[src/rtl/pipe_hazard_unit.sv]
// Scoreboard-based forwarding and interlock unit for an in-order pipeline.
// Tracks destination and readiness for the NSTG stages after ID and resolves ID operands.
module pipe_hazard_unit #(
    parameter int DATA_W = 32,
    parameter int AW     = 5,
    parameter int NSTG   = 3,
    parameter int LD_STG = 2
) (
    input  logic                   clk,
    input  logic                   rst,
    input  logic                   id_valid,
    input  logic [AW-1:0]          id_rs,
    input  logic [AW-1:0]          id_rt,
    input  logic                   id_use_rs,
    input  logic                   id_use_rt,
    input  logic                   id_early,
    input  logic                   id_wr_en,
    input  logic [AW-1:0]          id_wr_addr,
    input  logic                   id_is_load,
    input  logic                   id_redirect,
    input  logic                   exc,
    input  logic [NSTG*DATA_W-1:0] stg_data,
    input  logic [DATA_W-1:0]      rs_rf,
    input  logic [DATA_W-1:0]      rt_rf,
    output logic [DATA_W-1:0]      rs_val,
    output logic [DATA_W-1:0]      rt_val,
    output logic                   hold,
    output logic                   bubble,
    output logic                   flush_ifid,
    output logic [NSTG-1:0]        stg_valid,
    output logic [31:0]            stall_cnt,
    output logic [31:0]            flush_cnt
);
    localparam int RW = 4;

    logic [NSTG-1:0]    valid_r;
    logic [NSTG-1:0]    wr_en_r;
    logic [NSTG*AW-1:0] wr_addr_r;
    logic [NSTG*RW-1:0] rdy_r;
    logic               rs_stall_s;
    logic               rt_stall_s;
    logic               hazard_s;
    logic               load_s;

    // Youngest matching producer decides; scanning oldest-first lets it overwrite.
    function automatic logic [DATA_W:0] fwd_lookup(
        input logic                   use_op,
        input logic [AW-1:0]          addr,
        input logic [DATA_W-1:0]      rf_val,
        input logic                   early,
        input logic                   clr,
        input logic [NSTG-1:0]        v,
        input logic [NSTG-1:0]        we,
        input logic [NSTG*AW-1:0]     wa,
        input logic [NSTG*RW-1:0]     rd,
        input logic [NSTG*DATA_W-1:0] data
    );
        logic [DATA_W-1:0] val;
        logic              stall;
        int                need;
        val   = rf_val;
        stall = 1'b0;
        for (int i = NSTG - 1; i >= 0; i--) begin
            need = int'(rd[i*RW +: RW]) + int'(early);
            if (use_op && (addr != {AW{1'b0}}) && !clr && v[i] && we[i] &&
                (wa[i*AW +: AW] == addr)) begin
                if (i + 1 >= need) begin
                    val   = data[i*DATA_W +: DATA_W];
                    stall = 1'b0;
                end else begin
                    val   = rf_val;
                    stall = 1'b1;
                end
            end
        end
        return {stall, val};
    endfunction

    function automatic logic [31:0] sat_inc(input logic [31:0] cnt, input logic en);
        return (en && (cnt != 32'hFFFF_FFFF)) ? cnt + 32'd1 : cnt;
    endfunction

    assign {rs_stall_s, rs_val} = fwd_lookup(id_use_rs, id_rs, rs_rf, id_early, rst,
                                             valid_r, wr_en_r, wr_addr_r, rdy_r, stg_data);
    assign {rt_stall_s, rt_val} = fwd_lookup(id_use_rt, id_rt, rt_rf, id_early, rst,
                                             valid_r, wr_en_r, wr_addr_r, rdy_r, stg_data);

    // An exception squashes the ID instruction, so it wins over the interlock.
    assign hazard_s   = rs_stall_s | rt_stall_s;
    assign hold       = hazard_s & id_valid & ~exc;
    assign bubble     = hold | exc;
    assign flush_ifid = exc | (id_redirect & id_valid & ~hazard_s);
    assign load_s     = id_valid & ~bubble;
    assign stg_valid  = valid_r;

    // Scoreboard shift register: ID enters stage 1, stage NSTG retires.
    always_ff @(posedge clk) begin
        if (rst) begin
            valid_r   <= {NSTG{1'b0}};
            wr_en_r   <= {NSTG{1'b0}};
            wr_addr_r <= {(NSTG*AW){1'b0}};
            rdy_r     <= {(NSTG*RW){1'b0}};
        end else begin
            valid_r   <= {valid_r[NSTG-2:0], load_s};
            wr_en_r   <= {wr_en_r[NSTG-2:0], id_wr_en & (id_wr_addr != {AW{1'b0}})};
            wr_addr_r <= {wr_addr_r[(NSTG-1)*AW-1:0], id_wr_addr};
            rdy_r     <= {rdy_r[(NSTG-1)*RW-1:0], id_is_load ? RW'(LD_STG) : 4'd1};
        end
    end

    // Saturating event counters for stall and flush cycles.
    always_ff @(posedge clk) begin
        if (rst) begin
            stall_cnt <= 32'd0;
            flush_cnt <= 32'd0;
        end else begin
            stall_cnt <= sat_inc(stall_cnt, hold);
            flush_cnt <= sat_inc(flush_cnt, flush_ifid);
        end
    end
endmodule

[config.mk]
export PLATFORM = asap7
export DESIGN_NAME = pipe_hazard_unit
export DESIGN_NICKNAME = d
export VERILOG_FILES = /design/src/rtl/pipe_hazard_unit.sv
export SDC_FILE = /design/constraint.sdc
export NUM_CORES = 1
export LEC_CHECK = 0
export CORE_MARGIN = 1.2
export CORE_UTILIZATION = 60
export CORNER = BC
export CTS_CLUSTER_DIAMETER = 20
export DETAILED_ROUTE_END_ITERATION = 6
export DONT_BUFFER_PORTS = 1
export GPL_TIMING_DRIVEN = 0
export PLACE_DENSITY = 0.78
export SLEW_MARGIN = 15
export SYNTH_ARGS = -nofsm -noshare
export SYNTH_HDL_FRONTEND = slang
export SYNTH_SLANG_ARGS = --single-unit
[constraint.sdc]
# times in ps, capacitances in fF
create_clock -name clk -period 746 [get_ports clk]
set_input_delay 37.3 -clock clk [delete_from_list [all_inputs] [get_ports clk]]
set_output_delay 37.3 -clock clk [all_outputs]
set_load 2 [all_outputs]
# ---- Word level (Yosys, flattened, before mapping)
# Cells that the tools add are included.
dict set report word_totals {
  register_bits 97
  input_bits 185
}
dict set report op_classes {
  addsub 5
  n_bitwise 12
  mux 22
  n_eq_ne 8
  magnitude_cmp 3
  reduce_logical 28
}
# op n
set ops {}
lappend ops {{$mux W32} 12}
lappend ops {{$add A32 B1 Y32 const B} 2}
lappend ops {{$ne A32 B32 Y1 const B} 2}
lappend ops {{$eq A5 B5 Y1} 6}
lappend ops {{$logic_and A1 B1 Y1} 24}
lappend ops {{$add A4 B1 Y5} 3}
lappend ops {{$reduce_bool A5 Y1} 3}
lappend ops {{$ge A2 B5 Y1 const A} 2}
lappend ops {{$mux W1} 9}
lappend ops {{$and A1 B1 Y1} 6}
lappend ops {{$ge A1 B5 Y1 const A} 1}
lappend ops {{$not A1 Y1} 3}
lappend ops {{$or A1 B1 Y1} 3}
lappend ops {{$mux W2} 1}
lappend ops {{$logic_not A1 Y1} 1}

# ---- Depth between registers and ports, before layout
# Gate-level depths: netlist (run 1).
dict set report logic_depth {
  word_depth 15
  depth_mapped 11
  mapped_depth_nobuf 8
}

# ---- Least setup slack after synthesis (run 1)
# Ideal clock, no wire load.
dict set report synth_timing {
  path_kind {register to register}
  from {register stall_cnt[22]}
  to {register stall_cnt[29]}
  period_less_slack_ps 285.8
  path_stages_with_launch 10
  slack_ps 460.2
  setup_ps 15.2
  arrival_ps 270.6
  path_cell_list {DFFHQNx1 > OR4x1 > OR3x1 > OR4x1 > OR3x1 > BUFx6f > AND4x2 > NAND2x2 > OR5x1 > AND3x2}
}
dict set report synth_between {
  elab_chain_cells 2
  word_cells_on_any_way 3
  cone_classes {add/sub: 1; eq/ne: 1; reduce/logical: 1}
}
# item line_no
set synth_rtl {}
lappend synth_rtl {{from (decl)} 31} ;# output logic [31:0] stall_cnt,
lappend synth_rtl {{from (signal assigned)} 117} ;# stall_cnt <= sat_inc(stall_cnt, hold);
lappend synth_rtl {{branches (longest 2 deep; another with $add A32 B1 Y32)} --}
# Several ways; the timed one is not identified.
# A chain may end at the register's enable or synchronous reset.

# ---- Worst setup path after layout (run 1)
dict set report layout_timing {
  from {register wr_addr_r[3]}
  to {output flush_ifid}
}
dict set report layout_between {
  elab_chain_cells 7
  word_cells_on_any_way 10
  cone_classes {eq/ne: 2; mux: 2; bitwise: 4; reduce/logical: 2}
}
# item line_no
set layout_rtl {}
lappend layout_rtl {{from (decl)} 38} ;# logic [NSTG*AW-1:0] wr_addr_r;
lappend layout_rtl {{from (signal assigned)} 101} ;# wr_addr_r <= {(NSTG*AW){1'b0}};
lappend layout_rtl {{from (signal assigned)} 106} ;# wr_addr_r <= {wr_addr_r[(NSTG-1)*AW-1:0], id_wr_addr};
lappend layout_rtl {{$eq A5 B5 Y1} 66} ;# (wa[i*AW +: AW] == addr)) begin
lappend layout_rtl {{$logic_and A1 B1 Y1} 65} ;# if (use_op && (addr != {AW{1'b0}}) && !clr && v[i] && we[i] &&
lappend layout_rtl {{$mux W1} 65}
lappend layout_rtl {{$or A1 B1 Y1 (*)} 89} ;# assign hazard_s = rs_stall_s | rt_stall_s;
lappend layout_rtl {{$not A1 Y1 (*)} 92} ;# assign flush_ifid = exc | (id_redirect & id_valid & ~hazard_s);
lappend layout_rtl {{$and A1 B1 Y1 (*)} 92}
lappend layout_rtl {{$or A1 B1 Y1 (*)} 92}
lappend layout_rtl {{to (decl)} 29} ;# output logic flush_ifid,
# Every way passes the cells marked *; elsewhere a longest branch is shown, timed or not.

==> impl_results.md, run 1 <==
- Hold Path Class: input pin to register
- Crit-path max FO: 10
- # port buffers: 0
- Seq/Total Area, Yosys: 25.44%
- Combinational group share of total power: about 20%
- # rows: 48
- Slew margin rel.: 84.03%
- Worst-Skew Late Latency: 50 ps
- Share of post-route cells with drive strength above 1: 40.13%
- Slew Viols, Final: 0
- Clock root buffer: BUFx4
- I/O pins: approximately 320
- Required @ worst endpoint: just over 700 ps
- Unique masters post-synth: 36
- Setup ws final: 387.6 ps
- CP max stage delay: approximately 49 ps
- CTS sink cnt: a little over 90
- Die area: 242.9 um^2
- First-pass GRT wire length: 4.566 mm
- Top-area cell type share of the netlist area: 25.44%
- Post-synth top cells: 164 x AO21x1, 91 x DFFHQNx1, 86 x INVx1, 76 x OA211x2, 64 x OA22x2
- Die Y: around 16 um
- Avg Cell Area, Syn: 0.1193 um^2
- CP Cell Sequence: XOR2x2 -> AND4x1 -> AND4x2 -> INVx1 -> AO221x1 -> BUFx3 -> OA21x2 -> BUFx2 -> INVx1
- Fin crit share: 48.05%
- Starting density of the core: roughly 60%
- Inst Count DP: just under 1000
- #FFs+latches synth: between 90 and 100
- Net count, final: around 1100
- Clock-pin slew on the worst setup and hold paths: roughly 22 ps
- Measured slew at the worst slew-check pin: roughly 50 ps
- Status: finished clean
- Synth area leaders: DFFHQNx1 25%, AO21x1 14%, OA22x2 8.9%
- Syn_nets: between 1000 and 1500
- Final GP Congestion: ~0.64
- 1st-pass router iterations: 4
- FFs w/ async S/R, synth: 0%
- Vias per cell: 8.960
- Design Area, Final: around 110 um^2
- Post-synthesis cell count: around 900
- Max cap viols: 0
- Final count of negative-setup-slack endpoints: 0
- Ant diodes: 0
- Fillers: 899
- Final HPWL DP: about 2.5 mm
- Synth-to-layout area growth: 5.801%
- Max Clk Rate: 2790 MHz
- R2R Setup Slk: between 400 and 500 ps
- CTS-repair resized insts: 0
- Sw Ratio: roughly 28%
- Die width: roughly 16 um
- CP max-delay cell: DFFHQNx1
- Total CTS buffers: 9
- Leak: 70.73 nW
- PwrDens: roughly 3400 nW/um^2
- Drt wl/cell: about 3 um
- Final ANT Viol Nets: 0
- DP Area: ~110 um^2
- Worst Setup Start Kind: register
- Clock skew: about 3.8 ps
- Clk pwr share: 31.1%
- CP arrival: approximately 320 ps
- Routed wire length: about 3 mm
- Core area: 170.1 um^2
- Gr ovfl total: 0
- DRT iter0 DRCs: roughly 210
- Pre-CTS WS: between 400 and 500 ps
- Crit end category: primary output
- Overall Global Routing Usage: ~15%
- RSZ-0062 raised after global routing: no
- Final Critical Period: between 300 and 400 ps
- Layout Cells excl Fill: between 1000 and 1500
- Max Root-Sink Buffers: 2
- Setup TNS: 0 ps
- Most frequent cell after synthesis: AO21x1
- Maximum VDD drop: 0.001298 V
- CP dominant cell by count: INVx1
- Synth Cell Area: ~100 um^2
- CTS tree: built
- Vias in the first global route: ~8200
- Final hold violation count: 0
- DRC errors left: 0
- Int Pwr: 0.2720 mW
- Main synth FF type: DFFHQNx1
- Crit Path Class: register to primary output
- Net switching power: ~0.11 mW
- Largest net degree at the start of global routing: 17
- Flop pwr share: 49.4%
- CTS H-tree depth: 3
- Area leader, netlist: DFFHQNx1
- Warnings from Yosys: 1
- Vias: between 8000 and 9000
-- sequential cells by signal, indices dropped and copies added, names as in the netlist --
name,count
wr_en_r,3
stg_valid,3
wr_addr_r,15
rdy_r,6
flush_cnt,32
stall_cnt,32
-- cell families after synthesis --
family | share of synthesized area (%)
xor+xnor | 5.690
buf+inv | 8.220
simple gates | 22.80
compound gates | 37.84
flops | 25.44
-- path summary, 6_finish.rpt --
check,start,endpoint,depth (start not counted)
max,wr_addr_r[3],flush_ifid,9
min,id_valid,stg_valid[0],4
max reg2reg,stall_cnt[22],stall_cnt[29],9
min reg2reg,wr_en_r[0],wr_en_r[1],1
-- cells in the final DEF, fill, tap and decap left out, types with 9 or more instances in the layout --
master    count
AO21x1      164
DFFHQNx1     91
INVx1        86
OA211x2      76
BUFx2        70
OA22x2       64
AND2x2       53
NOR2x1       40
XOR2x2       28
AND3x1       28
OR3x1        22
OR4x1        22
AND4x1       21
OR2x2        15
NAND2x1      15
AOI21x1      13
OA21x2       12
AOI211x1      9
XNOR2x2       9
BUFx4         9
-- worst max-delay path: cells and delay by family (launching register included) --
family,cells,cell delay [ps]
DFF,1,49
and+or+nand+nor,2,58
xor gates and xnor gates,1,29
buffers and inverters,4,81
AOI/OAI and AO/OA,2,51
-- stage by stage --
step | hold slack [ps] | util, % | power (mW)
finish | 4.401 | 64.88 | 0.3803
global route | 3.982 | 64.88 | 0.3886
CTS | 0.6765 | 64.84 | 0.3798
detailed placement | 34.62 | 62.97 | 0.2670
global placement | 34.07 | 62.97 | 0.2658
floorplan | 33.35 | - | 0.2597
-- power by group through the flow --
stage / Sequential (mW) / Combinational, mW / Clock [mW]
after floorplan: 0.195 / 0.0648 / 0
after global placement: 0.195 / 0.0706 / 0
after detailed placement: 0.195 / 0.0717 / 0
after CTS: 0.188 / 0.0737 / 0.118
after global routing: 0.188 / 0.0766 / 0.124
final: 0.188 / 0.0744 / 0.118
-- final cells by class --
type	count	area (um^2)	share of cell area, %
Buffer	60	4.739	4.294
Clock buffer	11	1.268	1.150
Clock inverter	5	0.7436	0.6739
Inverter	87	3.835	3.475
Multi-Input combinational cell	636	69.18	62.70
Sequential cell	91	26.54	24.05
Tap cell	96	2.799	2.537
Timing Repair Buffer	17	1.239	1.123
-- what timing repair did --
action	4_1_cts	5_1_grt
endpoints found under the setup margin	0	0
setup buffers	0	0
hold buffers	16	1
endpoints found under the hold margin	9	1
-- per-layer routing --
metal	routed length, um	vias to the layer above	share of wire (%)	GRT usage [%]
M5	213	2	6.9	5.695
M6	0	0	0	0
M4	546	195	18	9.801
M3	1410	888	46	29.03
M1	-	3238	-	-
M2	902	4664	29	27.31
M7	0	-	0	0
No activity file was read; power rests on OpenSTA's default activity.
==> inputs of run 2 (changes only) <==
--- a/config.mk
+++ b/config.mk
@@ -6,13 +6,13 @@
 export NUM_CORES = 1
 export LEC_CHECK = 0
 export CORE_MARGIN = 1.2
-export CORE_UTILIZATION = 60
+export CORE_UTILIZATION = 58
 export CORNER = BC
 export CTS_CLUSTER_DIAMETER = 20
 export DETAILED_ROUTE_END_ITERATION = 6
 export DONT_BUFFER_PORTS = 1
 export GPL_TIMING_DRIVEN = 0
-export PLACE_DENSITY = 0.78
+export PLACE_DENSITY = 0.79
 export SLEW_MARGIN = 15
 export SYNTH_ARGS = -nofsm -noshare
 export SYNTH_HDL_FRONTEND = slang
==> constraint.sdc (replaced) <==
# times in ps, capacitances in fF
create_clock -name clk -period 290 [get_ports clk]
set_input_delay 14.5 -clock clk [delete_from_list [all_inputs] [get_ports clk]]
set_output_delay 14.5 -clock clk [all_outputs]
set_load 2 [all_outputs]
==> run 2 against run 1 <==
The run now ends with negative setup slack unresolved. Clock skew up 0.25 ps. First-iteration DRC count down 2.8%. Worst hold slack worse by 0.28 ps. Clock power rose to 3.0 times the previous value. Wire length up 2.1%. Cell area up 8.5%. Sequential share of layout area down 1.9 points. Largest cell class unchanged. Critical path depth unchanged. Die area up 2.9%. Sequential cell count unchanged. Final cell count up 6.9%.
==> impl_results.md, run 2 (synthesis results as in run 1) <==
- I/O pins: 319 (unchanged)
- CP arrival: 299 ps (was 321 ps)
- Launch point of the worst path: wr_addr_r[10] (was wr_addr_r[3])
- Largest regs: flush_cnt: 32 flops, stall_cnt: 32 flops, wr_addr_r: 15 flops (unchanged)
- Slew Viols, Final: 0 (unchanged)
- Crit Path Class: register to primary output (unchanged)
- HP Start: id_wr_addr[3] (was id_valid)
- Hold Path Class: input pin to register (unchanged)
- R2R Setup Slk: 3 ps (was 443 ps)
- Leak: 84.11 nW (was 70.73 nW)
- First-pass GRT wire length: 4.517 mm (was 4.566 mm)
- Measured slew at the worst slew-check pin: 54.24 ps (was 51.09 ps)
- Max Clk Rate: ~3200 MHz
- Fillers: 924 (was 899)
- Failing checks: negative setup slack
- CP endpoint: rs_val[9] (was flush_ifid)
- Synth-to-layout area growth: 14.85% (was 5.801%)
- Total power: 1.045 mW (was 0.3803 mW)
- Gr ovfl total: 0 (unchanged)
- Required @ worst endpoint: 276 ps (was 709 ps)
- RSZ-0062 raised after global routing: yes (was no)
- Most frequent cells in the layout: 139 x AO21x1, 90 x DFFHQNx1, 83 x INVx1, 76 x OA211x2, 71 x BUFx2 (was 164 x AO21x1, 91 x DFFHQNx1, 86 x INVx1, 76 x OA211x2, 70 x BUFx2)
- Drt wl/cell: 2.924 um (was 3.063 um)
- Setup ws final: -23.47 ps (was 387.6 ps)
- Die area: 249.9 um^2 (was 242.9 um^2)
- Worst-Skew Late Latency: 50 ps (about the same)
- Final ANT Viol Nets: 0 (unchanged)
- DRC errors left: 0 (unchanged)
- R2R cell count: 10 (was 9)
- Ant diodes: 0 (unchanged)
- PwrDens: 8723 nW/um^2 (was 3447 nW/um^2)
- Final GP Congestion: 0.6175 (was 0.6378)
- Slew margin rel.: 83.05% (was 84.03%)
- Pre-CTS WS: -14.68 ps (was 439.9 ps)
- Crit end category: primary output (unchanged)
- Max Root-Sink Buffers: 2 (unchanged)
- Starting density of the core: 59.10% (was 61.33%)
- Final count of negative-setup-slack endpoints: 66 (was 0)
- Final Critical Period: about 310 ps
- DRT iter0 DRCs: 207 (was 213)
- Fin crit share: 108.1%
- Routed wire length: 3.135 mm (was 3.072 mm)
- Status: finished with violations (was finished clean)
- Vias per cell: 8.643 (was 8.960)
- # port buffers: 0 (unchanged)
- Vias in the first global route: 8364 (was 8219)
- CTS sink cnt: 91 (unchanged)
- Final hold violation count: 0 (unchanged)
- Inst Count DP: 972 (was 970)
- Clock skew: 4.038 ps (was 3.785 ps)
- Clock root buffer: BUFx4 (unchanged)
- Worst Setup Start Kind: register (unchanged)
- Die width: 15.81 um (was 15.58 um)
- CTS tree: built (unchanged)
- Core area: 176.5 um^2 (was 170.1 um^2)
- Final HPWL DP: 2.368 mm (was 2.489 mm)
- CTS H-tree depth: 3 (unchanged)
- Maximum VDD drop: 0.003505 V (was 0.001298 V)
- Net count, final: 1155 (was 1087)
- Die Y: 15.81 um (was 15.58 um)
- Total CTS buffers: 9 (unchanged)
- Max cap viols: 0 (unchanged)
- Vias: 9265 (was 8987)
- End-of-flow core utilization: 67.88% (was 64.88%)
- Clock-pin slew on the worst setup and hold paths: 23 ps (was 22 ps)
- Commonest non-fill, non-tap cell in the layout: AO21x1 (unchanged)
- 1st-pass router iterations: 4 (unchanged)
- Reg-to-Reg End: stall_cnt[13] (was stall_cnt[29])
- Largest net degree at the start of global routing: 16 (was 17)
- # rows: 49 (was 48)
- Layout Cells excl Fill: 1072 (was 1003)
- Worst reg2reg path startpoint: wr_addr_r[7] (was stall_cnt[22])
- Overall Global Routing Usage: 14.33% (was 14.62%)
- Share of post-route cells with drive strength above 1: 48.77% (was 40.13%)
- Crit-path max FO: 10 (unchanged)
-- run 2: cell types whose count changed in the layout (fill, tap and decap cells not counted), sizes merged --
cell and delta:
BUF +68, NAND2 +1, INV -2
-- run 2: routing by layer --
| metal | global-route usage [%] | routed length [um] | vias to the layer above |
|---|---|---|---|
| M1 | - | - | 3373 |
| M2 | 28.46 | 946 | 4731 |
| M3 | 27.43 | 1374 | 938 |
| M4 | 8.777 | 588 | 217 |
| M5 | 5.759 | 225 | 4 |
| M6 | 0 | 0 | 2 |
| M7 | 0 | 0 | - |
-- run 2: power by group --
| group | internal [mW] | switching (mW) | total [mW] |
|---|---|---|---|
| clock network | 0.178 | 0.178 | 0.356 |
| registers | 0.475 | 0.00567 | 0.481 |
| logic | 0.114 | 0.0935 | 0.208 |
| total | 0.768 | 0.277 | 1.04 |
-- run 2: cell type report --
cell class                 instances  area [um^2]  share of cell area, %
multi-input combinational        637        70.76                  59.07
tap                               98        2.858                  2.386
timing repair buffer              85        7.407                  6.184
buffer                            59        5.919                  4.942
sequential                        91        26.55                  22.17
clock inverter                     3       0.4957                 0.4139
inverter                          87        3.922                  3.274
clock buffer                      12        1.866                  1.558
-- run 2: what timing repair did --
| action | in CTS | in global routing |
|---|---|---|
| pin swaps | 11 | 39 |
| cloned | 2 | 5 |
| setup buffers | 20 | 25 |
| hold buffers | 34 | 0 |
| setup endpoints to repair | 92 | 81 |
| resized for setup | 62 | 46 |
| endpoints found under the hold margin | 28 | 0 |
-- run 2: worst min-delay path by stage --
stage                         to  slack, ps  cells after the start
floorplan               rdy_r[0]         11                      1
global placement        rdy_r[0]         12                      1
detailed placement      rdy_r[0]         12                      1
CTS                 stall_cnt[2]        0.7                      3
global route          wr_en_r[0]          2                      3
finish                wr_en_r[0]          4                      3
-- run 2: worst max-delay path, cell delays in order, from the launching register on --
cell and delay, ps:
DFFHQNx1 44, XOR2x2 27, AND4x1 22, AND4x2 28
NAND2x1 9, AO21x2 30, BUFx6f 20, OA22x2 20
OA211x2 27, AO21x1 20
-- run 2: per-stage QoR --
stage	hold WS (ps)	TNS, ps	area, um^2
finish	4.116	-1179	119.8
CTS	0.6946	-994.6	115.9
global placement	11.60	-158.1	107.1
global route	2.168	-1678	119.8
detailed placement	12.34	-178.3	107.1
floorplan	10.90	0	104.3
==> inputs of run 3 (changes only) <==
--- a/config.mk
+++ b/config.mk
@@ -5,14 +5,16 @@
 export SDC_FILE = /design/constraint.sdc
 export NUM_CORES = 1
 export LEC_CHECK = 0
+export ABC_AREA = 1
+export CAP_MARGIN = 25
 export CORE_MARGIN = 1.2
-export CORE_UTILIZATION = 58
+export CORE_UTILIZATION = 59
 export CORNER = BC
 export CTS_CLUSTER_DIAMETER = 20
 export DETAILED_ROUTE_END_ITERATION = 6
 export DONT_BUFFER_PORTS = 1
 export GPL_TIMING_DRIVEN = 0
-export PLACE_DENSITY = 0.79
+export PLACE_DENSITY = 0.8
 export SLEW_MARGIN = 15
 export SYNTH_ARGS = -nofsm -noshare
 export SYNTH_HDL_FRONTEND = slang
==> run 3 against run 2 <==
Worst hold slack got worse by 0.67 ps. Largest cell class unchanged. The run now ends clean. Clock power down 21%. Cell area up 36%.
==> impl_results.md, run 3 <==
- Avg Cell Area, Syn: 0.1092 um^2 (was 0.1193 um^2)
- Starting density of the core: 60.22% (was 59.10%)
- M2 Wirelength: 1.276 mm (was 946 um)
- Layout Cells excl Fill: 1568 (was 1072)
- Post-synth top cells: 196 x AO21x1, 164 x NOR2x1, 142 x INVx1, 128 x AOI21x1, 98 x OA21x2 (was 164 x AO21x1, 91 x DFFHQNx1, 86 x INVx1, 76 x OA211x2, 64 x OA22x2)
- # port buffers: 0 (unchanged)
- Final HPWL DP: 3.212 mm (was 2.368 mm)
- Die Y: 18.30 um (was 15.81 um)
- Worst-Skew Late Latency: 50 ps (about the same)
- Vias: 12360 (was 9265)
- Net count, final: 1632 (was 1155)
- Fillers: 1343 (was 924)
- Die area: 335.0 um^2 (was 249.9 um^2)
- End-of-flow core utilization: 65.55% (was 67.88%)
- Ant diodes: 0 (unchanged)
- Clock-pin slew on the worst setup and hold paths: 22 ps (was 23 ps)
- M3 wire len: 1.929 mm (was 1.374 mm)
- Total CTS buffers: 9 (unchanged)
- Most frequent cells in the layout: 187 x AO21x1, 162 x NOR2x1, 134 x INVx1, 128 x AOI21x1, 98 x OA21x2 (was 139 x AO21x1, 90 x DFFHQNx1, 83 x INVx1, 76 x OA211x2, 71 x BUFx2)
- Share of post-route cells with drive strength above 1: 32.51% (was 48.77%)
- Overall Global Routing Usage: 14.15% (was 14.33%)
- CTS sink cnt: 91 (unchanged)
- Final GP Congestion: 0.5664 (was 0.6175)
- Routed wire length: 4.103 mm (was 3.135 mm)
- Top-area cell type share of the netlist area: 17.78% (was 25.44%)
- Clock root buffer: BUFx4 (unchanged)
- Synth-to-layout area growth: 8.853% (was 14.85%)
- Design Area, Final: 162.4 um^2 (was 119.8 um^2)
- Largest net degree at the start of global routing: 17 (was 16)
- Max Clk Rate: 3531 MHz (was 3190 MHz)
- DRT iter0 DRCs: 245 (was 207)
- Syn_nets: 1551 (was 1059)
- DP Area: 152.6 um^2 (was 107.1 um^2)
- I/O pins: 319 (unchanged)
- Total power: 1.111 mW (was 1.045 mW)
- # rows: 58 (was 49)
- #FFs+latches synth: 91 (unchanged)
- Vias in the first global route: 11300 (was 8364)
- Vias per cell: 7.885 (was 8.643)
- Slew Viols, Final: 0 (unchanged)
- Seq/Total Area, Yosys: 17.78% (was 25.44%)
- Unique masters post-synth: 33 (was 36)
- Pre-CTS WS: -6.844 ps (was -14.68 ps)
- Setup TNS: 0 ps (was -1179 ps)
- Post-synthesis cell count: 1366 (was 874)
- Measured slew at the worst slew-check pin: 76.08 ps (was 54.24 ps)
- CTS H-tree depth: 3 (unchanged)
- Slew margin rel.: 76.23% (was 83.05%)
- CTS tree: built (unchanged)
- Crit-path max FO: 10 (unchanged)
- FFs w/ async S/R, synth: 0% (unchanged)
- Final ANT Viol Nets: 0 (unchanged)
- Hold Path Class: input pin to register (unchanged)
- Status: finished clean (was finished with violations)
- Crit end category: primary output (unchanged)
- Worst Setup Start Kind: register (unchanged)
- Clock skew: 4.046 ps (was 4.038 ps)
- Most frequent cell after synthesis: AO21x1 (unchanged)
- Maximum VDD drop: 0.003032 V (was 0.003505 V)
- CP arrival: 269 ps (was 299 ps)
- Leak: 109.1 nW (was 84.11 nW)
- Gr ovfl total: 0 (unchanged)
- Required @ worst endpoint: 276 ps (about the same)
- Synth Cell Area: 149.2 um^2 (was 104.3 um^2)
- Final hold violation count: 0 (unchanged)
- Setup ws final: 6.824 ps (was -23.47 ps)
- Max Root-Sink Buffers: 2 (unchanged)
- Crit Path Class: register to primary output (unchanged)
- PwrDens: 6841 nW/um^2 (was 8723 nW/um^2)
- Area leader, netlist: DFFHQNx1 (unchanged)
- Main synth FF type: DFFHQNx1 (unchanged)
- Warnings from Yosys: 1 (unchanged)
- Max cap viols: 0 (unchanged)
- Final count of negative-setup-slack endpoints: 0 (was 66)
- Drt wl/cell: 2.617 um (was 2.924 um)
- M4 wire length: 655 um (was 588 um)
- 1st-pass router iterations: 4 (unchanged)
- Hold slack: 3.444 ps (was 4.116 ps)
- Commonest non-fill, non-tap cell in the layout: AO21x1 (unchanged)
- Final Critical Period: 283.2 ps (was 313.5 ps)
- Die width: 18.30 um (was 15.81 um)
- Synth area leaders: DFFHQNx1 18%, AO21x1 11%, AOI21x1 10% (was DFFHQNx1 25%, AO21x1 14%, OA22x2 8.9%)
- Largest regs: flush_cnt: 32 flops, stall_cnt: 32 flops, wr_addr_r: 15 flops (unchanged)
- Inst Count DP: 1482 (was 972)
- First-pass GRT wire length: 6.185 mm (was 4.517 mm)
- Core area: 247.8 um^2 (was 176.5 um^2)
- Fin crit share: 97.65% (was 108.1%)
- DRC errors left: 0 (unchanged)
- RSZ-0062 raised after global routing: yes (unchanged)
## run 3: changes by cell type after synthesis, moves of 41 or more
cell,previous run,this run
OAI21x1,4,71
NAND2x1,15,82
NOR2x1,40,164
OA22x2,64,0
AOI21x1,13,128
OA211x2,76,1
OA21x2,12,98
NAND3x1,6,47
INVx1,86,142
## run 3: layer usage
| layer | GRT usage [%] | share of wire (%) | vias up |
|---|---|---|---|
| M7 | 0 | 0 | - |
| M6 | 0 | 0 | 0 |
| M5 | 4.922 | 5.9 | 0 |
| M4 | 6.608 | 16 | 194 |
| M3 | 28.53 | 47 | 1025 |
| M2 | 29.01 | 31 | 6455 |
| M1 | - | - | 4689 |
## run 3: cell type report
class / instances / area, um^2 / share of cell area (%)
clock inverter: 6 / 0.7873 / 0.4847
tap: 116 / 3.383 / 2.083
buffer: 95 / 9.069 / 5.583
multi-input combinational: 1025 / 108.6 / 66.84
inverter: 153 / 7.042 / 4.336
sequential: 91 / 26.59 / 16.37
timing repair buffer: 72 / 5.949 / 3.662
clock buffer: 10 / 1.035 / 0.6373
## run 3: path summary, 6_finish.rpt
check | startpoint | slack, ps | depth (start not counted) | to
max | wr_addr_r[7] | 7 | 8 | rs_val[3]
min | rst | 3 | 5 | flush_cnt[0]
max reg2reg | stall_cnt[1] | 10 | 11 | stall_cnt[25]
min reg2reg | wr_en_r[0] | 34 | 1 | wr_en_r[1]
## run 3: kinds of logic after synthesis
logic type      after synthesis  share of synthesized area [%]
compound gates              526                          36.96
simple gates                433                          28.43
buf+inv                     250                          9.732
flops                        91                          17.78
xor+xnor                     66                          7.094
## run 3: repair_timing
action	CTS	global route
endpoints found under the setup margin	73	102
pin swaps	4	9
cloned	0	1
resized for setup	38	44
hold buffers	32	2
setup buffers	15	22
hold endpoints to repair	37	2
## run 3: report_power, final
group          switching (mW)  internal (mW)  leakage, nW
logic                   0.173          0.165         92.8
clock network           0.183         0.0991         1.22
registers             0.00980          0.480         15.1
total                   0.366          0.745          109
## run 3: worst max-delay path, stage by stage, from the launching register on
cell and delay, ps:
DFFHQNx1 48, XOR2x2 26, NAND2x1 11, NOR2x1 12, INVx1 13, NOR2x1 29, BUFx2 34, AO21x1 24
OAI22x1 14
